<file path="src/rtl/tk_pkg.sv">
// Shared types and constants for the register-file writeback path.
package tk_pkg;

  localparam int unsigned NUM_TRD    = 8;
  localparam int unsigned TRD_W      = $clog2(NUM_TRD);
  localparam int unsigned REG_W      = 5;
  localparam int unsigned DATA_W     = 32;
  localparam int unsigned MIN_WR_REG = 2;

  typedef struct packed {
    logic [TRD_W-1:0]  trd;
    logic [REG_W-1:0]  reg_num;
    logic [DATA_W-1:0] data;
  } wb_req_t;

  // r0/r1 are hard-wired; writes to them are silently discarded.
  function automatic logic is_writable(input logic [REG_W-1:0] r);
    return r >= REG_W'(MIN_WR_REG);
  endfunction

endpackage

</file>
<file path="src/rtl/rf_wb_fifo.sv">
// Small synchronous FIFO of writeback requests; caller never pushes when full
// nor pops when empty.
module rf_wb_fifo
  import tk_pkg::*;
#(
  parameter int unsigned DEPTH = 2
) (
  input  logic    clk,
  input  logic    rst,
  input  logic    push,
  input  wb_req_t push_data,
  input  logic    pop,
  output logic    full,
  output logic    empty,
  output wb_req_t head
);

  localparam int unsigned AW = $clog2(DEPTH);

  logic [AW-1:0] wr_ptr;
  logic [AW-1:0] rd_ptr;
  logic [AW:0]   count;
  wb_req_t       mem [DEPTH];

  always_ff @(posedge clk or posedge rst) begin
    if (rst) begin
      wr_ptr <= '0;
      rd_ptr <= '0;
      count  <= '0;
    end else begin
      if (push) wr_ptr <= wr_ptr + AW'(1);
      if (pop)  rd_ptr <= rd_ptr + AW'(1);
      case ({push, pop})
        2'b10:   count <= count + (AW+1)'(1);
        2'b01:   count <= count - (AW+1)'(1);
        default: ;
      endcase
    end
  end

  // Storage needs no reset; validity is tracked by count.
  always_ff @(posedge clk) begin
    if (push) mem[wr_ptr] <= push_data;
  end

  assign full  = (count == (AW+1)'(DEPTH));
  assign empty = (count == '0);
  assign head  = mem[rd_ptr];

endmodule

</file>
<file path="src/rtl/rf_wb_arbiter.sv">
// Round-robin writeback arbiter in front of the per-thread register file,
// with thread-init priority. Optional TK_WB_CONFLICT_CNT_EN adds conflict_cnt.
module rf_wb_arbiter
  import tk_pkg::*;
#(
  parameter int unsigned NUM_SRC    = 3,
  parameter int unsigned FIFO_DEPTH = 2
) (
  input  logic                      clk,
  input  logic                      rst,
  input  logic [NUM_SRC-1:0]        src_valid,
  output logic [NUM_SRC-1:0]        src_ready,
  input  logic [NUM_SRC*TRD_W-1:0]  src_trd,
  input  logic [NUM_SRC*REG_W-1:0]  src_reg,
  input  logic [NUM_SRC*DATA_W-1:0] src_data,
  input  logic                      init_req,
  input  logic [TRD_W-1:0]          init_req_trd,
  input  logic [DATA_W-1:0]         init_req_data,
  output logic                      init_ack,
  output logic                      wr_en,
  output logic [TRD_W-1:0]          wr_trd,
  output logic [REG_W-1:0]          reg_wr,
  output logic [DATA_W-1:0]         wr_data,
  output logic                      init,
  output logic [TRD_W-1:0]          init_trd,
  output logic [DATA_W-1:0]         init_data
`ifdef TK_WB_CONFLICT_CNT_EN
  ,
  output logic [15:0]               conflict_cnt
`endif
);

  localparam int unsigned PTR_W = (NUM_SRC > 1) ? $clog2(NUM_SRC) : 1;

  wb_req_t            push_req [NUM_SRC];
  wb_req_t            head     [NUM_SRC];
  logic [NUM_SRC-1:0] full;
  logic [NUM_SRC-1:0] empty;
  logic [NUM_SRC-1:0] push;
  logic [NUM_SRC-1:0] pop;

  logic [PTR_W-1:0]   rr_ptr;
  logic [PTR_W-1:0]   grant_idx;
  logic [PTR_W-1:0]   cand;
  logic [PTR_W:0]     cand_sum;
  logic               grant_vld;
  wb_req_t            grant_req;

  for (genvar i = 0; i < NUM_SRC; i++) begin : g_src
    assign push_req[i] = '{trd:     src_trd[i*TRD_W +: TRD_W],
                           reg_num: src_reg[i*REG_W +: REG_W],
                           data:    src_data[i*DATA_W +: DATA_W]};
    assign push[i]     = src_valid[i] & ~full[i];

    rf_wb_fifo #(.DEPTH(FIFO_DEPTH)) u_fifo (
      .clk       (clk),
      .rst       (rst),
      .push      (push[i]),
      .push_data (push_req[i]),
      .pop       (pop[i]),
      .full      (full[i]),
      .empty     (empty[i]),
      .head      (head[i])
    );
  end

  assign src_ready = ~full;
  assign init_ack  = init_req & ~rst;

  // First non-empty FIFO at or after rr_ptr; init requests suppress any grant.
  always_comb begin
    grant_vld = 1'b0;
    grant_idx = '0;
    cand_sum  = '0;
    cand      = '0;
    pop       = '0;
    for (int unsigned k = 0; k < NUM_SRC; k++) begin
      cand_sum = {1'b0, rr_ptr} + (PTR_W+1)'(k);
      if (cand_sum >= (PTR_W+1)'(NUM_SRC)) cand_sum = cand_sum - (PTR_W+1)'(NUM_SRC);
      cand = cand_sum[PTR_W-1:0];
      if (!grant_vld && !empty[cand]) begin
        grant_vld = 1'b1;
        grant_idx = cand;
      end
    end
    if (init_req) grant_vld = 1'b0;
    if (grant_vld) pop[grant_idx] = 1'b1;
    grant_req = head[grant_idx];
  end

  always_ff @(posedge clk or posedge rst) begin
    if (rst) begin
      rr_ptr <= '0;
    end else if (grant_vld) begin
      rr_ptr <= (grant_idx == PTR_W'(NUM_SRC - 1)) ? '0 : grant_idx + PTR_W'(1);
    end
  end

  // Registered regfile write and init buses.
  always_ff @(posedge clk or posedge rst) begin
    if (rst) begin
      wr_en     <= 1'b0;
      wr_trd    <= '0;
      reg_wr    <= '0;
      wr_data   <= '0;
      init      <= 1'b0;
      init_trd  <= '0;
      init_data <= '0;
    end else begin
      wr_en <= grant_vld && is_writable(grant_req.reg_num);
      init  <= init_req;
      if (grant_vld) begin
        wr_trd  <= grant_req.trd;
        reg_wr  <= grant_req.reg_num;
        wr_data <= grant_req.data;
      end
      if (init_req) begin
        init_trd  <= init_req_trd;
        init_data <= init_req_data;
      end
    end
  end

`ifdef TK_WB_CONFLICT_CNT_EN
  logic waiting;
  assign waiting = |(~empty & ~pop);

  always_ff @(posedge clk or posedge rst) begin
    if (rst) begin
      conflict_cnt <= '0;
    end else if (waiting && conflict_cnt != 16'hFFFF) begin
      conflict_cnt <= conflict_cnt + 16'd1;
    end
  end
`endif

endmodule

</file>
<file path="config.mk">
export PLATFORM = ihp-sg13g2
export DESIGN_NAME = rf_wb_arbiter
export DESIGN_NICKNAME = d
export VERILOG_FILES = /design/src/rtl/tk_pkg.sv /design/src/rtl/rf_wb_fifo.sv /design/src/rtl/rf_wb_arbiter.sv
export SDC_FILE = /design/constraint.sdc
export NUM_CORES = 1
export LEC_CHECK = 0
export ABC_AREA = 1
export BUFFER_PORTS_ARGS = -buffer_cell sg13g2_buf_2
export CAP_MARGIN = 10
export CORE_ASPECT_RATIO = 0.7
export CORE_MARGIN = 24
export CORE_UTILIZATION = 58
export CTS_BUF_LIST = sg13g2_buf_4 sg13g2_buf_8
export CTS_CLUSTER_SIZE = 8
export DETAILED_ROUTE_END_ITERATION = 8
export PLACE_DENSITY = 0.85
export SLEW_MARGIN = 20
export SYNTH_ARGS = -nofsm -noshare
export SYNTH_HDL_FRONTEND = slang
export SYNTH_SLANG_ARGS = --single-unit
</file>
<file path="constraint.sdc">
create_clock -name clk -period 2.1 [get_ports clk]
set_input_delay 0 -clock clk [delete_from_list [all_inputs] [get_ports clk]]
set_output_delay 0 -clock clk [all_outputs]
set_load 0.005 [all_outputs]
</file>
==> flow_summary.yaml <==
worst_setup_path:
  arrival_ps: 2090
  critical-path-max-stage-delay_ps: 320
  cp-end-kind: "flop"
  critPathKind: "reg2reg"
  reg2reg_depth: 12
  path_delay_family: "simple AND/OR/NAND/NOR gates"
  crit_chain: "xor2_1 -> nor2b_2 -> nor2_2 -> nor2_1 -> nand3_1 -> nand2_2 -> nor2_2 -> buf_2 -> buf_1 -> nand2_1 -> nand4_1 -> nand2_1"
  r2r-start: "rr_ptr[0]$_DFFE_PP0P_"
  critical_path_buf_inv_count: 2
  cp_max_fo: 8
  r2r-end: "wr_data[16]$_DFFE_PP0P_"
  cp_slowest_cell: "xor2_1"
  r2r_setup_slack_ps: 190
  worstPathRequired_ps: 2280
  crit_path_start_kind: "flop"
drt:
  dr_wl_metal3_um: 25700
  via_count: 14094
  drt_wl_total_um: 68200
  dr.pass1.iters: 5
  vias_per_cell: 5.78
  drt_iter0_markers: 886
  wl_metal2_um: 36800
  wl_per_cell_um: 28.0
  drc: 0
  wl_metal4_um: 5640
  drtAntennaViolNets: 0
timing:
  max_freq_ghz: 0.524
  drv_fanout: 0
  final_hold_viol_count: 0
  setup_viol: 0
  min_period_ps: 1910
  slew_violations: 0
  timing.final.ws_setup_ps: 192
  rsz0062_at_grt: "false"
  worst_pin_slew_ps: 345
  fin_tns_setup_ps: 0
  relSlewSlack_pct: 86.2
  finalClockSkew_ps: 15.6
  period_share_pct: 90.9
cells_and_area:
  insertedDiodeCount: 0
  area_growth_pct: 30.2
  utilization_pct: 77.3
  nets: 2595
  final_layout_size_suffix_gt1_share_pct: 13.7
  final_cells: 2439
placed_design:
  dp_cells: 2220
  io_buffer_count: 241
  dp_worst_setup_slack_ps: 271
  place_congestion: 0.537
  dp_hpwl_um: 49000
floorplanning:
  rows: 47
  die_x_um: 308
  nWellTaps: 0
  fp.dieArea_um2: 70800
  core_area_um2: 46100
  die_h_um: 230
  ios: 242
  start_util_pct: 59.4
synthesis:
  synth_warnings: 1
  netlist_top_cells_area: "dfrbpq_1, nand2_1, o21ai_1"
  syn_area_per_cell_um2: 16.4
  yosysUniqueCellTypes: 27
  yosysMostFrequentCell: "nand2_1"
  seq_area_frac_synth_pct: 59.2
  syn_inst: 1675
  synth_top_area_share_pct: 59.2
  yosys.area.top_type: "dfrbpq_1"
  synth_ff_type: "dfrbpq_1"
  ys_top_cells_by_count: "nand2_1, dfrbpq_1, o21ai_1"
  yosys_register_bits: 331
  netlist_area_um2: 27400
clocking:
  cts_setup_buffers: 0
  insertion_delay_ps: 310
  cts_resized: 0
  cts_tree: "built"
  cts_root_buf: "buf_8"
  cts_hold_buf: 161
  clk_pin_slew_ps: 30
  numCtsBuffers: 51
  clock_sinks: 331
  clock_path_buffers: 3
  cts-htree-levels: 3
pwr:
  p_per_area_nw_per_um2: 685
  p_leak_nw: 925
  ir_worst_vdd_uv: 12300
hold_path:
  min_path_type: "in2out"
  hold_end: "init_ack"
  hold_depth: 3
  hold_start: "rst"
grt:
  antenna_found_initial: 0
  grt_usage_pct: 12.5
  grt_pass1_wl_um: 103000
  use_metal3_pct: 17.1
  grt_max_degree: 9
  top_usage_layer: "Metal2"
  grt_pass1_vias: 14200
  gr-usage-metal2_pct: 33.1
  grtUsagemetal4_pct: 1.80
  grt-ovfl-total: 0
flow_run:
  drv_cap: 0
run_status:
  outcome: "completed"
==> state kept, by name (all words and copies together) (netlist names), 3 cells and up <==
register             count
wr_data                 32
g_src.u_fifo.mem       240
g_src.u_fifo.rd_ptr      3
g_src.u_fifo.wr_ptr      3
reg_wr                   5
init_data               32
wr_trd                   3
g_src.u_fifo.count       6
init_trd                 3
==> worst max-delay path by stage <==
stage,startpoint,end,slack (ps),cells past startpoint
2_1_floorplan,rst,g_src[0].u_fifo.count[0]$_DFFE_PP0P_,320,1
3_3_place_gp,rr_ptr[0]$_DFFE_PP0P_,wr_data[17]$_DFFE_PP0P_,410,9
3_5_place_dp,rr_ptr[0]$_DFFE_PP0P_,wr_data[17]$_DFFE_PP0P_,270,12
4_1_cts,rr_ptr[0]$_DFFE_PP0P_,wr_data[16]$_DFFE_PP0P_,260,12
5_1_grt,rr_ptr[0]$_DFFE_PP0P_,g_src[1].u_fifo.count[0]$_DFFE_PP0P_,60,11
6_report,rr_ptr[0]$_DFFE_PP0P_,wr_data[16]$_DFFE_PP0P_,190,12
==> cell usage in the layout (no fill, tap or decap) <==
master and count:
nand2_1 487, dfrbpq_1 331, o21ai_1 264, buf_2 254
tiehi 240, dlygate4sd3_1 161, buf_1 157, inv_1 146
nand3_1 82, a21oi_1 67, nor2b_1 59, buf_8 57
mux2_1 37, nand4_1 26, nor2_1 21, nand2b_1 12
nor2_2 11, xnor2_1 11, inv_4 3, nand2_2 3
xor2_1 3, nor3_1 2, inv_2 1, nor2b_2 1
nand2b_2 1, nor3_2 1, inv_8 1
==> worst min-delay path, cell delays in order <==
cell and delay [ps]:
buf_2 60, nor2b_1 30, buf_2 70
==> layout make-up <==
cell class / instances / area, um^2
Sequential cell: 331 / 16200
Timing Repair Buffer: 572 / 6070
Inverter: 150 / 842
Fill cell: 1838 / 10500
Clock buffer: 57 / 1340
Multi-Input combinational cell: 1088 / 9450
Tie cell: 240 / 1740
Clock inverter: 1 / 10.9
==> per-layer routing <==
metal   up-vias  share of wire [%]
Metal5        -             0.0088
Metal2     6516                 54
Metal1     6947                  -
Metal3      627                 38
Metal4        4                8.3
==> per-stage QoR <==
| stage | instance area, um^2 | power (W) | hold WS [ps] |
|---|---|---|---|
| 4_1_cts | 35700 | 0.0241 | 131 |
| 2_1_floorplan | 29100 | 0.0179 | 25.0 |
| 6_report | 35700 | 0.0244 | 167 |
| 3_3_place_gp | 31700 | 0.0199 | 161 |
| 3_5_place_dp | 31700 | 0.0203 | 167 |
| 5_1_grt | 35700 | 0.0256 | 160 |
==> where the power goes <==
part,total (W),switching [W],internal [W]
combinational,0.00733,0.00454,0.00279
clock,0.00366,0.00166,0.00200
sequential,0.0134,0.00111,0.0123
==> cell families after synthesis <==
group | count (synthesis) | share of synthesized area, %
AOI/OAI and AO/OA | 331 | 11.0
xor gates and xnor gates | 14 | 0.742
buffers and inverters | 255 | 6.32
DFF | 331 | 59.2
muxes | 37 | 2.45
other | 1 | 0.0265
and+or+nand+nor | 706 | 20.3
(Power assumes the default switching activity.)
